$ cat src/rtl/diagv2_test_seq.sv
// Diagnostic test sequencer: loads, resets, runs and scores each test program on a core.
// Optional RUN watchdog is enabled by defining DIAGV2_SEQ_TIMEOUT_EN.
module diagv2_test_seq #(
   parameter int TESTS          = 50,
   parameter int RESET_CYCLES   = 4,
   parameter int TIMEOUT_CYCLES = 100000
) (
   input  logic        clk,
   input  logic        reset,
   input  logic        start,
   input  logic        ecall,
   input  logic [63:0] syscall_num,
   input  logic [63:0] syscall_arg,
   input  logic        load_ack,
   output logic        load_req,
   output logic [6:0]  load_idx,
   output logic        core_reset,
   output logic        core_halt,
   output logic        bad_ecall,
   output logic [6:0]  pass_cnt,
   output logic [6:0]  fail_cnt,
   output logic        done
);

   localparam logic [2:0] S_IDLE = 3'd0;
   localparam logic [2:0] S_LOAD = 3'd1;
   localparam logic [2:0] S_RST  = 3'd2;
   localparam logic [2:0] S_RUN  = 3'd3;
   localparam logic [2:0] S_EVAL = 3'd4;
   localparam logic [2:0] S_DONE = 3'd5;

   localparam logic [63:0] EXIT_NUM = 64'd93;
   localparam logic [6:0]  LAST_IDX = 7'(TESTS - 1);
   localparam logic [3:0]  RST_LAST = 4'(RESET_CYCLES - 1);

   logic [2:0] state_q, state_d;
   logic [3:0] rst_cnt_q, rst_cnt_d;
   logic [6:0] load_idx_q, load_idx_d;
   logic [6:0] pass_cnt_q, pass_cnt_d;
   logic [6:0] fail_cnt_q, fail_cnt_d;
   logic       load_req_q, load_req_d;
   logic       core_reset_q, core_reset_d;
   logic       core_halt_q, core_halt_d;
   logic       bad_ecall_q, bad_ecall_d;
   logic       done_q, done_d;
   logic       timeout;

`ifdef DIAGV2_SEQ_TIMEOUT_EN
   localparam int WD_W = $clog2(TIMEOUT_CYCLES + 1);
   logic [WD_W-1:0] wd_q, wd_d;
`endif

   always_comb begin
      state_d     = state_q;
      rst_cnt_d   = rst_cnt_q;
      load_idx_d  = load_idx_q;
      pass_cnt_d  = pass_cnt_q;
      fail_cnt_d  = fail_cnt_q;
      bad_ecall_d = 1'b0;
`ifdef DIAGV2_SEQ_TIMEOUT_EN
      wd_d        = wd_q;
      timeout     = (wd_q == WD_W'(TIMEOUT_CYCLES - 1));
`else
      timeout     = 1'b0;
`endif
      case (state_q)
         S_IDLE, S_DONE: begin
            if (start) begin
               state_d    = S_LOAD;
               load_idx_d = 7'd0;
               pass_cnt_d = 7'd0;
               fail_cnt_d = 7'd0;
            end
         end
         S_LOAD: begin
            if (load_ack) begin
               state_d   = S_RST;
               rst_cnt_d = 4'd0;
            end
         end
         S_RST: begin
            if (rst_cnt_q == RST_LAST) begin
               state_d = S_RUN;
`ifdef DIAGV2_SEQ_TIMEOUT_EN
               wd_d    = '0;
`endif
            end else begin
               rst_cnt_d = rst_cnt_q + 4'd1;
            end
         end
         S_RUN: begin
            // The syscall registers are consumed at the ecall edge itself; an ecall wins over a timeout.
            if (ecall) begin
               state_d = S_EVAL;
               if (syscall_num == EXIT_NUM) begin
                  if (syscall_arg == 64'd0) pass_cnt_d = pass_cnt_q + 7'd1;
                  else                      fail_cnt_d = fail_cnt_q + 7'd1;
               end else begin
                  fail_cnt_d  = fail_cnt_q + 7'd1;
                  bad_ecall_d = 1'b1;
               end
            end else if (timeout) begin
               state_d    = S_EVAL;
               fail_cnt_d = fail_cnt_q + 7'd1;
            end else begin
`ifdef DIAGV2_SEQ_TIMEOUT_EN
               wd_d = wd_q + 1'b1;
`endif
            end
         end
         S_EVAL: begin
            if (load_idx_q == LAST_IDX) begin
               state_d = S_DONE;
            end else begin
               state_d    = S_LOAD;
               load_idx_d = load_idx_q + 7'd1;
            end
         end
         default: state_d = S_IDLE;
      endcase

      // Outputs are registered from the next state so they line up with the state they describe.
      load_req_d   = (state_d == S_LOAD);
      core_reset_d = !((state_d == S_RUN) || (state_d == S_EVAL));
      core_halt_d  = !((state_d == S_RST) || (state_d == S_RUN));
      done_d       = (state_d == S_DONE);
   end

   always_ff @(posedge clk) begin
      if (reset) begin
         state_q      <= S_IDLE;
         rst_cnt_q    <= 4'd0;
         load_idx_q   <= 7'd0;
         pass_cnt_q   <= 7'd0;
         fail_cnt_q   <= 7'd0;
         load_req_q   <= 1'b0;
         core_reset_q <= 1'b1;
         core_halt_q  <= 1'b1;
         bad_ecall_q  <= 1'b0;
         done_q       <= 1'b0;
`ifdef DIAGV2_SEQ_TIMEOUT_EN
         wd_q         <= '0;
`endif
      end else begin
         state_q      <= state_d;
         rst_cnt_q    <= rst_cnt_d;
         load_idx_q   <= load_idx_d;
         pass_cnt_q   <= pass_cnt_d;
         fail_cnt_q   <= fail_cnt_d;
         load_req_q   <= load_req_d;
         core_reset_q <= core_reset_d;
         core_halt_q  <= core_halt_d;
         bad_ecall_q  <= bad_ecall_d;
         done_q       <= done_d;
`ifdef DIAGV2_SEQ_TIMEOUT_EN
         wd_q         <= wd_d;
`endif
      end
   end

   assign load_req   = load_req_q;
   assign load_idx   = load_idx_q;
   assign core_reset = core_reset_q;
   assign core_halt  = core_halt_q;
   assign bad_ecall  = bad_ecall_q;
   assign pass_cnt   = pass_cnt_q;
   assign fail_cnt   = fail_cnt_q;
   assign done       = done_q;

endmodule

$ cat config.mk
export PLATFORM = ihp-sg13g2
export DESIGN_NAME = diagv2_test_seq
export DESIGN_NICKNAME = d
export VERILOG_FILES = /design/src/rtl/diagv2_test_seq.sv
export SDC_FILE = /design/constraint.sdc
export NUM_CORES = 1
export LEC_CHECK = 0
export ABC_AREA = 0
export BUFFER_PORTS_ARGS = -buffer_cell sg13g2_buf_2
export CORE_AREA = 20 20 120 123
export CTS_CLUSTER_DIAMETER = 80
export DETAILED_ROUTE_END_ITERATION = 10
export DIE_AREA = 0 0 140 143
export PLACE_DENSITY = 0.77
export SYNTH_ARGS = -nofsm -noshare
export SYNTH_HDL_FRONTEND = slang
export SYNTH_SLANG_ARGS = --single-unit
$ cat constraint.sdc
create_clock -name clk -period 1.3 [get_ports clk]
set_input_delay 0.13 -clock clk [delete_from_list [all_inputs] [get_ports clk]]
set_output_delay 0.13 -clock clk [all_outputs]
set_load 0.02 [all_outputs]
$ cat ihp-sg13g2_excerpts/config.mk
# Some lines of ihp-sg13g2/config.mk
# The design's config.mk overrides what is set with ?=.
export DONT_USE_CELLS += \
sg13g2_lgcp_1 \
sg13g2_sighold \
sg13g2_slgcp_1 \
sg13g2_dfrbp_2
export IO_PLACER_V ?= Metal2
export IO_PLACER_H ?= Metal3
export MIN_ROUTING_LAYER    ?= Metal2
export MAX_ROUTING_LAYER    ?= Metal5
$ cat ihp-sg13g2_excerpts/tech.lef
# Some lines of ihp-sg13g2/lef/sg13g2_tech.lef
LAYER Metal2
  TYPE ROUTING ;
  DIRECTION VERTICAL ;
  PITCH 0.48 ;
  WIDTH 0.20 ;
END Metal2
LAYER Metal3
  TYPE ROUTING ;
  DIRECTION HORIZONTAL ;
  PITCH 0.42 ;
  WIDTH 0.20 ;
END Metal3
LAYER Metal4
  TYPE ROUTING ;
  DIRECTION VERTICAL ;
  PITCH 0.48 ;
  WIDTH 0.20 ;
END Metal4
LAYER Metal5
  TYPE ROUTING ;
  DIRECTION HORIZONTAL ;
  PITCH 0.42 ;
  WIDTH 0.20 ;
END Metal5
# Some lines of ihp-sg13g2/lef/sg13g2_stdcell.lef
SITE CoreSite
  CLASS CORE ;
  SIZE 0.48 BY 3.78 ;
END CoreSite
$ cat ihp-sg13g2_excerpts/setRC.tcl
# Some lines of ihp-sg13g2/setRC.tcl
# Resistance in kohm and capacitance in pF, per um of wire. Final timing uses extracted values instead.
set_layer_rc -layer Metal2 -resistance 2.53519E-03 -capacitance 1.69121E-04
set_layer_rc -layer Metal3 -resistance 1.54329E-03 -capacitance 1.82832E-04
set_layer_rc -layer Metal4 -resistance 6.31424E-04 -capacitance 1.66454E-04
set_layer_rc -layer Metal5 -resistance 6.84051E-04 -capacitance 8.57431E-05
set_wire_rc -signal -resistance 2.07259E-03 -capacitance 1.73072E-04
set_wire_rc -clock -resistance 2.48603E-03 -capacitance 1.44812E-04
$ cat ihp-sg13g2_excerpts/cells.lib
/* An excerpt, not the whole library; the values are those that the flow read. Cells: for some kinds
   of gate, the type with the most instances after synthesis of run 1. Some cells of the worst setup
   path after layout of run 1 are included. Some of that path's arcs have their delay table, with
   only the index points near the path's slews and loads. Everything else is left out. */
/* ihp-sg13g2/lib/sg13g2_stdcell_typ_1p20V_25C.lib */
library (sg13g2_stdcell_typ_1p20V_25C) {
  delay_model : table_lookup;
  capacitive_load_unit (1,pf);
  leakage_power_unit : "1pW";
  time_unit : "1ns";
  voltage_unit : "1V";
  input_threshold_pct_fall : 50;
  input_threshold_pct_rise : 50;
  nom_temperature : 25;
  nom_voltage : 1.2;
  output_threshold_pct_fall : 50;
  output_threshold_pct_rise : 50;
  slew_lower_threshold_pct_fall : 20;
  slew_lower_threshold_pct_rise : 20;
  slew_upper_threshold_pct_fall : 80;
  slew_upper_threshold_pct_rise : 80;
  operating_conditions (sg13g2_stdcell_typ_1p20V_25C) {
    process : 1;
    temperature : 25;
    voltage : 1.2;
  }
  lu_table_template (TIMING_DELAY_7x7ds1) {
    variable_1 : input_net_transition;
    variable_2 : total_output_net_capacitance;
  }
  cell (sg13g2_a21oi_1) {
    area : 9.072;
    cell_leakage_power : 114.477;
    pin (Y) {
      direction : "output";
      function : "!((A1*A2)+B1)";
    }
    pin (A1) {
      direction : "input";
      capacitance : 0.00301392;
      rise_capacitance : 0.00298592;
      fall_capacitance : 0.00304192;
    }
    pin (A2) {
      direction : "input";
      capacitance : 0.00304949;
      rise_capacitance : 0.00309582;
      fall_capacitance : 0.00300316;
    }
    pin (B1) {
      direction : "input";
      capacitance : 0.00287829;
      rise_capacitance : 0.0029488;
      fall_capacitance : 0.00280779;
    }
  }
  cell (sg13g2_buf_2) {
    area : 9.072;
    pin (X) {
      direction : "output";
      function : "A";
      timing () {
        related_pin : "A";
        timing_sense : positive_unate;
        timing_type : combinational;
        cell_fall (TIMING_DELAY_7x7ds1) {
          index_1 ("0.0186, 0.0966");
          index_2 ("0.001, 0.0468");
          values ( \
            "0.0610477, 0.122568", \
            "0.0973287, 0.160149" \
          );
        }
      }
    }
    pin (A) {
      direction : "input";
      capacitance : 0.00261926;
      rise_capacitance : 0.002663;
      fall_capacitance : 0.00257552;
    }
  }
  cell (sg13g2_dfrbpq_1) {
    area : 48.9888;
    cell_leakage_power : 510.516;
    pin (Q) {
      direction : "output";
      function : "IQ";
    }
    pin (CLK) {
      direction : "input";
      capacitance : 0.00276968;
      rise_capacitance : 0.00296935;
      fall_capacitance : 0.00253673;
    }
    pin (D) {
      direction : "input";
      capacitance : 0.00141962;
      rise_capacitance : 0.00140953;
      fall_capacitance : 0.00142972;
    }
    pin (RESET_B) {
      direction : "input";
      capacitance : 0.00508666;
      rise_capacitance : 0.00509659;
      fall_capacitance : 0.00507838;
    }
    ff (IQ,IQN) {
      clear : "RESET_B'";
      clocked_on : "CLK";
      next_state : "D";
    }
  }
  cell (sg13g2_nand4_1) {
    area : 10.8864;
    pin (Y) {
      direction : "output";
      function : "!(A*B*C*D)";
      timing () {
        related_pin : "A";
        timing_sense : negative_unate;
        timing_type : combinational;
        cell_fall (TIMING_DELAY_7x7ds1) {
          index_1 ("0.0186, 0.0966, 0.174");
          index_2 ("0.001, 0.0234");
          values ( \
            "0.0571422, 0.23621", \
            "0.0832838, 0.269501", \
            "0.101703, 0.302745" \
          );
        }
      }
    }
    pin (A) {
      direction : "input";
      capacitance : 0.00287103;
      rise_capacitance : 0.00290247;
      fall_capacitance : 0.00283958;
    }
    pin (B) {
      direction : "input";
      capacitance : 0.00301034;
      rise_capacitance : 0.00310698;
      fall_capacitance : 0.00291369;
    }
    pin (C) {
      direction : "input";
      capacitance : 0.00302907;
      rise_capacitance : 0.00313842;
      fall_capacitance : 0.00291972;
    }
    pin (D) {
      direction : "input";
      capacitance : 0.00299934;
      rise_capacitance : 0.00312127;
      fall_capacitance : 0.00287742;
    }
  }
  cell (sg13g2_nor4_1) {
    area : 10.8864;
    cell_leakage_power : 99.7618;
    pin (Y) {
      direction : "output";
      function : "!(A+B+C+D)";
    }
    pin (A) {
      direction : "input";
      capacitance : 0.00298675;
      rise_capacitance : 0.0029524;
      fall_capacitance : 0.00302109;
    }
    pin (B) {
      direction : "input";
      capacitance : 0.003003;
      rise_capacitance : 0.00299387;
      fall_capacitance : 0.00301212;
    }
    pin (C) {
      direction : "input";
      capacitance : 0.00297233;
      rise_capacitance : 0.00298617;
      fall_capacitance : 0.00295848;
    }
    pin (D) {
      direction : "input";
      capacitance : 0.00283259;
      rise_capacitance : 0.00292446;
      fall_capacitance : 0.00274073;
    }
  }
  cell (sg13g2_nor4_2) {
    area : 21.7728;
    pin (Y) {
      direction : "output";
      function : "!(A+B+C+D)";
      timing () {
        related_pin : "C";
        timing_sense : negative_unate;
        timing_type : combinational;
        cell_rise (TIMING_DELAY_7x7ds1) {
          index_1 ("0.174, 0.3294");
          index_2 ("0.001, 0.0468");
          values ( \
            "0.13108, 0.416917", \
            "0.153907, 0.466131" \
          );
        }
      }
    }
    pin (A) {
      direction : "input";
      capacitance : 0.00575888;
      rise_capacitance : 0.00569235;
      fall_capacitance : 0.0058254;
    }
    pin (B) {
      direction : "input";
      capacitance : 0.00571716;
      rise_capacitance : 0.00569981;
      fall_capacitance : 0.0057345;
    }
    pin (C) {
      direction : "input";
      capacitance : 0.00567206;
      rise_capacitance : 0.00570015;
      fall_capacitance : 0.00564397;
    }
    pin (D) {
      direction : "input";
      capacitance : 0.00553397;
      rise_capacitance : 0.00571868;
      fall_capacitance : 0.00534926;
    }
  }
  cell (sg13g2_o21ai_1) {
    area : 9.072;
    cell_leakage_power : 126.64;
    pin (Y) {
      direction : "output";
      function : "!((A1+A2)*B1)";
      timing () {
        related_pin : "A1";
        timing_sense : negative_unate;
        timing_type : combinational;
        cell_rise (TIMING_DELAY_7x7ds1) {
          index_1 ("0.0186, 0.0966");
          index_2 ("0.001, 0.0234, 0.039");
          values ( \
            "0.0668415, 0.223627, 0.330984", \
            "0.0953483, 0.256032, 0.363672" \
          );
        }
      }
    }
    pin (A1) {
      direction : "input";
      capacitance : 0.00337155;
      rise_capacitance : 0.00346418;
      fall_capacitance : 0.00327892;
    }
    pin (A2) {
      direction : "input";
      capacitance : 0.0033406;
      rise_capacitance : 0.00352754;
      fall_capacitance : 0.00315366;
    }
    pin (B1) {
      direction : "input";
      capacitance : 0.00320963;
      rise_capacitance : 0.00329962;
      fall_capacitance : 0.00311964;
    }
  }
}
; Word level (Yosys, flattened, before mapping)
; Index checks and enable logic that the tools add are counted.
; Widths: inputs -> output; s select.
[word_totals]
inputBits = 133
regBits = 33
wordCells = 73
[classes]
eq_ne = 21
n_addsub = 4
n_reduce_logical = 15
n_bitwise = 2
muxes = 21
[op_table]
columns = cell, count
row1 = $eq 64x7->1 const B, 1
row2 = $logic_not 64->1, 1
row3 = $mux 7, 8
row4 = $pmux 7 s2, 3
row5 = $add 7x1->7 const B, 3
row6 = $mux 3, 5
row7 = $pmux 3 s5, 1
row8 = $ne 2x2->1 const B, 7
row9 = $eq 3x2->1 const B, 4
row10 = $eq 3x3->1 const B, 4
row11 = $mux 4, 2
row12 = $pmux 4 s2, 1
row13 = $eq 7x6->1 const B, 1
row14 = $eq 3x1->1 const B, 2
row15 = $reduce_and 3->1, 2
row16 = $reduce_bool 2->1, 3
row17 = $reduce_and 5->1, 1
row18 = $add 4x1->4 const B, 1
row19 = $eq 4x2->1 const B, 1
row20 = $reduce_and 4->1, 1
row21 = $logic_not 3->1, 1
row22 = $ne 3x3->1 const B, 1
row23 = $reduce_or 3->1, 1
row24 = $logic_not 1->1, 2
row25 = 4 further kinds, 6

; Logic depth before layout (Yosys ltp)
; Gate-level depths: netlist of run 1.
[logic_depth]
word_depth = 6
depth_mapped = 9
ltp_nobuf = 7

; Worst setup path before layout of run 1
; No wires, ideal clock.
[synth_timing]
path_kind = input -> register
start = input port syscall_num[53]
end = register pass_cnt_q[6], in the netlist pass_cnt[6]
setup_slack_ps = -20
t_required_ps = 1181
t_arrival_ps = 1201
path_buffers = 1
cell_stages = 8
path_cell_list = nor4_2 -> nand4_1 -> nor4_2 -> nand4_1 -> buf_4 -> nor3_2 -> mux2_1 -> a21o_1
[synth_via]
elab_chain_len = 3
[synth_rtl]
columns = element, line
row1 = start: declaration, 12  ; input logic [63:0] syscall_num,
row2 = $eq 64x7->1, 95  ; if (syscall_num == EXIT_NUM) begin
row3 = $ne 2x2->1 (no source line), --
row4 = $reduce_and 5->1 (no source line), --
row5 = end signal: assignment, 148  ; pass_cnt_q <= pass_cnt_d;
row6 = end: declaration, 39  ; logic [6:0] pass_cnt_q, pass_cnt_d;
; Every way passes these cells.
; A chain may end at the register's enable or synchronous reset.

; Worst setup path after layout of run 1
[layout_timing]
start = input port syscall_arg[8]
end = register pass_cnt_q[5], in the netlist pass_cnt[5]
[layout_via]
elab_chain_len = 3
[layout_rtl]
columns = element, line
row1 = start: declaration, 13  ; input logic [63:0] syscall_arg,
row2 = $logic_not 64->1, 96  ; if (syscall_arg == 64'd0) pass_cnt_d = pass_cnt_q + 7'd1;
row3 = $ne 2x2->1 (no source line), --
row4 = $reduce_and 5->1 (no source line), --
; Every way passes these cells.

; The excerpt's cells in the synthesized netlist of run 1
[synth_cell_usage]
columns = cell, count, area_um2
row1 = dfrbpq_1, 33, 1616.6
row2 = nor4_1, 32, 348.4
row3 = o21ai_1, 20, 181.4
row4 = a21oi_1, 18, 163.3
row5 = nand4_1, 13, 141.5
row6 = nor4_2, 4, 87.1
row7 = buf_2, 3, 27.2
row8 = types not in the excerpt (23), 149, 1340.7
row9 = all cells, 272, 3906.3

; Slew, load and delay along the final worst setup path of run 1
; Extracted parasitics: loads include the wires, and delays are computed at the effective capacitance, not at the whole load.
[layout_path_start]
path_kind = input -> register
input_arrival_ns = 0.1300
[layout_arcs]
columns = cell, arc, edges, input_wire_delay_ns, input_slew_ns, load_cap_pF, arc_delay_ns
row1 = buf_2, A -> X, fall -> fall, 0.0001, 0.0002, 0.0094, 0.0636
row2 = nor4_2, A -> Y, fall -> rise, 0.0001, 0.0264, 0.0057, 0.1417
row3 = nand4_1, C -> Y, rise -> fall, 0.0001, 0.1088, 0.0134, 0.2094
row4 = nor4_2, C -> Y, fall -> rise, 0.0003, 0.1825, 0.0108, 0.1937
row5 = nand4_1, A -> Y, rise -> fall, 0.0002, 0.1610, 0.0129, 0.2037
row6 = buf_4, A -> X, fall -> fall, 0.0001, 0.1840, 0.0274, 0.1459
row7 = o21ai_1, A1 -> Y, fall -> rise, 0.0002, 0.0402, 0.0037, 0.0935
row8 = a21oi_1, A2 -> Y, rise -> fall, 0.0000, 0.0999, 0.0038, 0.0862
row9 = or2_1, A -> X, fall -> fall, 0.0000, 0.0556, 0.0017, 0.1088
[layout_capture]
t_arrival_ns = 1.3778
t_required_ns = 1.4084
setup_slack_ns = 0.0306

==> metrics.cfg, run 1 <==
[timing]
finClkSkew_ns=0.007067
maxSlewHeadroom_pct=87.73
rsz0062_at_grt=yes
period_share_pct=97.65
max_freq_mhz=787.8
layout_min_cycle_time_ns=1.269
hold_viol=0
drv_fanout=0
setup_violations=0
fin_ws_ns=0.03059
worst_pin_slew_ns=0.3077
finalMaxSlewViolations=0

[power]
p_sw_share_pct=18.34
p_per_area_mw_per_mm2=363.7
intPower_mw=1.825
p_leak_nw=261.3
p_clk_share_pct=23.6
p_comb_share_pct=13.5
p_seq_share_pct=62.9
vdd_drop_max_v=0.005510
total_power_mw=2.235
switchingPower_mw=0.4099

[grt]
gr-usage-all-layers_pct=8.616
grt_pass1_wl_um=18680
grt_use_metal4_pct=0.3125
overflow=0
grt_antenna_before_repair=0
grt.metal2_usage_pct=23.15
grt_use_metal3_pct=12.54
grt_busiest_layer=Metal2
grt_max_degree=9
grt_pass1_vias=2653

[die]
rows=26
dieArea_mm2=0.02002
coreArea_mm2=0.009812
fp.dieW_um=140
die_y_um=143
ios=159
initial_utilization_pct=39.81
taps=0

[drt]
firstDrtPassIters=4
drt_iter0_drc=193
wirelength_metal2_um=7264
ant_nets=0
wl_per_cell_um=27.02
metal4_length_um=618
drc_errors=0
via_count=2722
vias_per_cell=5.466
metal3_length_um=5539
drt-total-wl_um=13460

[worst_setup_path]
cp_max_fo=7
arrival_ns=1.38
crit_type=input port to flip-flop
required_ns=1.41
end_kind=flip-flop
startpoint_type=input port

[yosys]
synth_seq_area_share_pct=41.39
ys_top_cells_by_area=dfrbpq_1 41%, nor4_1 8.9%, nor2_1 4.6%
yosys_warnings=1
synth_ff_type=dfrbpq_1
avgSynthCellArea_um2=14.36
yosysTopAreaCellShare_pct=41.39
ys_seq_elements=33
yosysTopAreaCell=dfrbpq_1
netlist_area_mm2=0.003906
yosys.cell_types.count=30
syn_inst=272

[clock_network]
cts_max_path_buffers=2
cts.clk_slew.worst_paths_ns=0.04
root_buffer=buf_4
clk_latency_ns=0.22
tritoncts=built
cts_setup_buffers=0
cts.sinks=33
htree_levels=3
postCtsHoldBufs=0
numCtsBuffers=9

[final_layout]
syn2layout_area_growth_pct=57.32
layout-drive-gt1-share_pct=39.96
final_cell_mix=159 x buf_2, 33 x dfrbpq_1, 33 x tiehi, 25 x buf_1
nNetsFinal=626
stdcell_count=498
fillers=536
fin_area_mm2=0.006145
antennaDiodeCount=0
final_core_utilization_pct=62.63
layout_commonest_cell=buf_2

[place]
place_area_mm2=0.005784
gp_congestion=0.6743
pre_cts_ws_ns=-0.2141
placed_cells=482
post-dp-hpwl_um=11360
io_buffers=158

[worst_hold_path]
hold_path_class=input port to flip-flop

[job]
cap_violations=0

[run_status]
status=finished, final reports clean

## timing repair
action,in CTS,in global routing
setup endpoints to repair,0,15
resized for setup,0,18
hold endpoints to repair,0,0
## kinds of logic after synthesis
group                     Yosys count  share of synthesized area (%)
and+or+nand+nor                   159                          40.13
AOI/OAI and AO/OA                  46                          11.33
DFF                                33                          41.39
buffers and inverters              27                          4.552
xor gates and xnor gates            4                          1.486
muxes                               2                         0.9290
other                               1                         0.1858
## synth_stat cells (4+ instances only)
master,count
inv_1,17
nor4_1,32
nand2_1,18
a21o_1,4
nor2_1,25
or3_1,4
nor3_1,13
nor4_2,4
o21ai_1,20
a21oi_1,18
or4_1,4
nand2b_1,4
nor2b_1,9
or2_1,5
and2_1,11
nand3_1,10
nand3b_1,4
buf_1,6
nand4_1,13
dfrbpq_1,33
## critical path, stage by stage
cell     delay, ns
buf_2         0.06
nor4_2        0.14
nand4_1       0.21
nor4_2        0.19
nand4_1       0.20
buf_4         0.15
o21ai_1       0.09
a21oi_1       0.09
or2_1         0.11
## worst paths after layout
| path | startpoint | end | slack, ns | cells past startpoint |
|---|---|---|---|---|
| min | reset | rst_cnt_q[1]$_SDFFE_PP0P_ | 0.19 | 3 |
| min reg2reg | load_idx[4]$_SDFFE_PP0P_ | load_idx[4]$_SDFFE_PP0P_ | 0.33 | 2 |
| max reg2reg | state_q[1]$_SDFF_PP0_ | load_idx[3]$_SDFFE_PP0P_ | 0.09 | 8 |
| max | syscall_arg[8] | pass_cnt[5]$_SDFFE_PP0P_ | 0.03 | 9 |
## power by group through the flow
| stage | logic, mW | clock network (mW) | registers, mW |
|---|---|---|---|
| 3_3_place_gp | 0.267 | 0 | 1.42 |
| 6_report | 0.302 | 0.528 | 1.41 |
| 3_5_place_dp | 0.277 | 0 | 1.42 |
| 4_1_cts | 0.278 | 0.547 | 1.40 |
| 2_1_floorplan | 0.0997 | 0 | 1.42 |
| 5_1_grt | 0.326 | 0.583 | 1.41 |
## per-layer routing
| metal | up-vias | share of wire, % |
|---|---|---|
| Metal5 | - | 0.25 |
| Metal4 | 2 | 4.6 |
| Metal3 | 69 | 41 |
| Metal2 | 1218 | 54 |
| Metal1 | 1433 | - |
## metrics by stage
stage / hold slack [ns] / TNS [ns]
floorplan: 0.2964 / -0.001295
global placement: 0.3086 / -1.975
detailed placement: 0.3221 / -2.379
CTS: 0.1783 / 0
global route: 0.1878 / -0.4781
finish: 0.1921 / 0
## flip-flops by register name, indices dropped and copies added (netlist names)
name,cells
rst_cnt_q,4
pass_cnt,7
state_q,3
done,1
bad_ecall,1
core_halt,1
core_reset,1
fail_cnt,7
load_idx,7
load_req,1
## area by class of cell
type,instances,area [µm²],share of cell area [%]
timing repair buffer,188,1709,27.81
clock inverter,7,38.10,0.6200
tie,33,239.5,3.897
inverter,17,92.53,1.506
sequential,33,1617,26.31
clock buffer,9,130.6,2.126
multi-input combinational,211,2319,37.73
(Power assumes the default switching activity.)
==> inputs of run 2 (changes only) <==
CORE_AREA = 20 20 126 118   (was 20 20 120 123)
DIE_AREA = 0 0 146 138   (was 0 0 140 143)
PLACE_DENSITY = 0.76   (was 0.77)
==> run 2 against run 1 <==
Core utilization down 1.6 points. Worst hold slack worse by 0.13 ns. Clock-buffer cell count stayed put. Critical path depth did not move. Global-route usage up 0.12 points. Sequential power about the same. First-iteration DRC count is 16% higher. Combinational power shrank 4%. Non-clock buffer count decreased by 1. Design area decreased by 0.97%. Largest power group unchanged.
==> metrics.cfg, run 2 (synthesis gave the netlist of run 1 again) <==
[run_status]
status=finished, final reports clean

[worst_setup_path]
cp_max_fo=4
end_kind=flip-flop
r2r_cells=8
arrival_ns=1.36
worstPathBufferInverterCount=2
crit_start=syscall_num[18]
reg2reg_to=fail_cnt[6]$_SDFFE_PP0P_
startpoint_type=input port
ff2ff_setup_slack_ns=0.13
r2r-start=state_q[2]$_SDFF_PP0_
crit_family=simple AND/OR/NAND/NOR gates
worstSetupPathDepth=9
crit_type=input port to flip-flop
max_stage_delay_ns=0.18
crit_end=pass_cnt[6]$_SDFFE_PP0P_
crit_chain=buf_16, nor4_2, nand4_1, nor4_2, nand4_1, buf_4, nor3_2, mux2_1, a21o_1
required_ns=1.41
crit_path_top_delay_cell=nand4_1

[clock_network]
clk_latency_ns=0.22
cts_max_path_buffers=2
postCtsHoldBufs=0
numCtsBuffers=9
root_buffer=buf_4
cts.sinks=33
tritoncts=built
cts.clk_slew.worst_paths_ns=0.04
htree_levels=3

[timing]
finClkSkew_ns=0.004222
max_freq_mhz=800.9
worst_pin_slew_ns=0.2897
setup_violations=0
rsz0062_at_grt=yes
finalMaxSlewViolations=0
drv_fanout=0
hold_viol=0
maxSlewHeadroom_pct=88.45
layout_min_cycle_time_ns=1.249
period_share_pct=96.04
tns_ns=0

[grt]
grt_max_degree=9
overflow=0
grt_pass1_vias=2711
grt_antenna_before_repair=0
grt_pass1_wl_um=19480
gr-usage-all-layers_pct=8.738

[final_layout]
final_core_utilization_pct=60.98
final_cell_mix=158 x buf_2, 33 x tiehi, 31 x dfrbpq_1, 25 x nor2_1, 24 x inv_1
layout-drive-gt1-share_pct=38.83
nNetsFinal=625
antennaDiodeCount=0
stdcell_count=497
layout_commonest_cell=buf_2
syn2layout_area_growth_pct=55.78

[drt]
wirelength_metal2_um=7719
via_count=2823
drt-total-wl_um=13220
metal4_length_um=569
metal3_length_um=4931
wl_per_cell_um=26.60
firstDrtPassIters=4
drc_errors=0
ant_nets=0
vias_per_cell=5.680
drt_iter0_drc=223

[power]
p_comb_share_pct=13.1
total_power_mw=2.220
p_clk_share_pct=23.5
switchingPower_mw=0.3955
intPower_mw=1.824
p_per_area_mw_per_mm2=364.8
p_leak_nw=276.8
vdd_drop_max_v=0.005341
p_seq_share_pct=63.4
p_sw_share_pct=17.81

[place]
placed_cells=480
gp_congestion=0.6600
post-dp-hpwl_um=11460
io_buffers=158

[die]
fp.dieW_um=146
ios=159
taps=0
initial_utilization_pct=39.15
coreArea_mm2=0.009979
rows=25
dieArea_mm2=0.02015
die_y_um=138

[worst_hold_path]
hold_path_class=input port to flip-flop

[job]
cap_violations=0

==> run 2: cell count changes in the layout (fill, tap and decap cells not counted), moves of 2 or more <==
cell,delta
buf_1,-2
buf_4,+2
dfrbpq_1,-2
dfrbpq_2,+2
nor3_1,-2
nor3_2,+2
nor4_1,+9
nor4_2,-9
==> run 2: metrics by stage <==
step,hold WS (ns),instance area [µm²],setup WS (ns)
after global routing,0.04469,6086,-0.03482
after floorplan,0.2964,4204,-0.001295
after CTS,0.05376,5962,0.01610
after detailed placement,0.2966,5782,-0.2665
final,0.06148,6086,0.05147
after global placement,0.2987,5782,-0.2345
==> run 2: final cells by class <==
class	count	area (µm²)
fill	553	3894
multi-input combinational	211	2228
timing repair buffer	187	1736
sequential	33	1620
tie	33	239.5
clock buffer	9	130.6
inverter	17	92.53
clock inverter	7	38.10
==> run 2: how the worst min path moves through the flow <==
stage / startpoint / to / slack (ns) / cells after the start
2_1_floorplan: rst_cnt_q[0]$_SDFFE_PP0P_ / rst_cnt_q[0]$_SDFFE_PP0P_ / 0.30 / 2
3_3_place_gp: reset / rst_cnt_q[0]$_SDFFE_PP0P_ / 0.30 / 2
3_5_place_dp: reset / rst_cnt_q[0]$_SDFFE_PP0P_ / 0.30 / 2
4_1_cts: reset / rst_cnt_q[0]$_SDFFE_PP0P_ / 0.05 / 2
5_1_grt: reset / rst_cnt_q[0]$_SDFFE_PP0P_ / 0.04 / 2
6_report: reset / rst_cnt_q[0]$_SDFFE_PP0P_ / 0.06 / 2
==> run 2: per-layer routing <==
metal,track usage [%],part of all wire (%),up-vias
Metal3,11.95,37,81
Metal5,0,0,-
Metal2,24.36,58,1308
Metal1,-,-,1434
Metal4,0.2505,4.3,0
==> run 2: power groups by stage <==
| stage | clock network, mW | logic, mW | registers, mW |
|---|---|---|---|
| after floorplan | 0 | 0.0997 | 1.42 |
| after global placement | 0 | 0.268 | 1.42 |
| after detailed placement | 0 | 0.277 | 1.42 |
| after CTS | 0.539 | 0.279 | 1.41 |
| after global routing | 0.584 | 0.315 | 1.41 |
| final | 0.523 | 0.290 | 1.41 |
==> run 2: repair_timing <==
action,in CTS,in global routing
resized for setup,1,11
setup endpoints to repair,4,10
pin swaps,1,10
setup buffers,0,1
==> inputs of run 3 (changes only) <==
CAP_MARGIN = 10   (was default)
CELL_PAD_IN_SITES_DETAIL_PLACEMENT = 1   (was default)
CELL_PAD_IN_SITES_GLOBAL_PLACEMENT = 1   (was default)
CORE_AREA = 20 20 144 135   (was 20 20 126 118)
DIE_AREA = 0 0 164 155   (was 0 0 146 138)
PLACE_DENSITY = default   (was 0.76)
PLACE_DENSITY_LB_ADDON = 0.1   (was default)
==> run 3 against run 2 <==
Clock power rose by 2%. Clock skew is 0.0012 ns higher. Clock-buffer cell count did not move. Flip-flop and latch count did not move. Fmax shrank 3.9%. Die area up 26%. First-iteration DRC count is 63% lower.
==> metrics.cfg, run 3 (synthesis gave the netlist of run 1 again) <==
[run_status]
status=finished, final reports clean

[timing]
drv_fanout=0
worst_pin_slew_ns=0.2957
max_freq_mhz=769.4
setup_violations=0
maxSlewHeadroom_pct=88.21
finClkSkew_ns=0.005388
holdWs_ns=0.2297
hold_viol=0
finalMaxSlewViolations=0
period_share_pct=99.98
layout_min_cycle_time_ns=1.300
rsz0062_at_grt=yes

[drt]
drt_iter0_drc=83
ant_nets=0
drt-total-wl_um=14010
firstDrtPassIters=4
vias_per_cell=5.284
via_count=2663
wl_per_cell_um=27.80
drc_errors=0

[final_layout]
fin_area_mm2=0.006236
nNetsFinal=632
layout-drive-gt1-share_pct=39.88
antennaDiodeCount=0
stdcell_count=504
fillers=1024
layout_commonest_cell=buf_2
final_cell_mix=157 x buf_2, 33 x tiehi, 32 x dfrbpq_1, 28 x buf_1, 25 x nor2_1
syn2layout_area_growth_pct=59.64

[power]
p_sw_share_pct=18.32
p_seq_share_pct=62.6
p_comb_share_pct=13.7
p_per_area_mw_per_mm2=359.8
vdd_drop_max_v=0.008270
total_power_mw=2.244
intPower_mw=1.832
p_clk_share_pct=23.7
p_leak_nw=438.5
switchingPower_mw=0.4109

[clock_network]
cts_max_path_buffers=2
tritoncts=built
cts.clk_slew.worst_paths_ns=0.04
clk_latency_ns=0.22
htree_levels=3
root_buffer=buf_4
cts.sinks=33
numCtsBuffers=9

[worst_setup_path]
crit_type=input port to flip-flop
arrival_ns=1.41
required_ns=1.41
startpoint_type=input port
end_kind=flip-flop
cp_max_fo=4

[place]
post-dp-hpwl_um=12010
io_buffers=158
gp_congestion=0.5217
placed_cells=485
place_area_mm2=0.005839

[grt]
grt_pass1_vias=2783
grt_max_degree=9
grt_pass1_wl_um=20430
grt_antenna_before_repair=0
gr-usage-all-layers_pct=7.328
overflow=0

[die]
fp.dieW_um=164
coreArea_mm2=0.01358
taps=0
rows=29
initial_utilization_pct=28.78
ios=159
die_y_um=155
dieArea_mm2=0.02542

[worst_hold_path]
hold_path_class=input port to flip-flop

[job]
cap_violations=0

[run 3: cell count changes in the layout (fill, tap and decap cells not counted), sizes merged]
cell	previous run	this run
buf	196	203
[run 3: layout make-up]
| class | instances | area, µm² | share of cell area (%) |
|---|---|---|---|
| multi-input combinational | 211 | 2292 | 36.75 |
| inverter | 17 | 92.53 | 1.484 |
| sequential | 33 | 1618 | 25.95 |
| tie | 33 | 239.5 | 3.841 |
| timing repair buffer | 194 | 1825 | 29.27 |
| clock inverter | 7 | 38.10 | 0.6110 |
| clock buffer | 9 | 130.6 | 2.095 |
[run 3: critical path, cell delays in order]
cell and delay (ns):
buf_2 0.06, nor4_1 0.17, nand4_1 0.18, nor4_2 0.22
nand4_1 0.17, buf_4 0.12, nor3_2 0.09, mux2_1 0.18
a21o_1 0.10
[run 3: path summary, 6_finish.rpt]
path	start	to	slack, ns	depth (start not counted)
hold reg to reg	load_idx[4]$_SDFFE_PP0P_	load_idx[4]$_SDFFE_PP0P_	0.33	2
setup reg to reg	state_q[0]$_SDFF_PP0_	pass_cnt[6]$_SDFFE_PP0P_	0.07	8
setup / recovery	syscall_arg[52]	pass_cnt[6]$_SDFFE_PP0P_	0.0003	9
hold / removal	reset	state_q[2]$_SDFF_PP0_	0.23	3
[run 3: power groups by stage]
stage	logic (mW)	registers, mW	clock network, mW
floorplan	0.0997	1.42	0
global placement	0.281	1.42	0
detailed placement	0.290	1.42	0
CTS	0.298	1.40	0.557
global route	0.335	1.40	0.606
finish	0.307	1.40	0.532
[run 3: what timing repair did]
item	4_1_cts	5_1_grt
pin swaps	3	11
hold buffers	0	0
cloned	0	0
resized for setup	6	15
setup buffers	0	3
endpoints found under the setup margin	2	22
[run 3: layer usage]
layer	global-route usage [%]	up-vias	wire, µm
Metal5	0	-	0
Metal4	0	0	220
Metal3	9.741	33	5005
Metal2	20.82	1183	8786
Metal1	-	1447	-
[run 3: through the flow]
stage               worst slack, ns  utilization, %    TNS, ns
CTS                        0.001384           44.79          0
global route               -0.09563           45.94    -0.6329
finish                    0.0002506           45.94          0
global placement            -0.2281           43.01     -1.779
detailed placement          -0.2765           43.01     -2.364
floorplan                 -0.001295               -  -0.001295
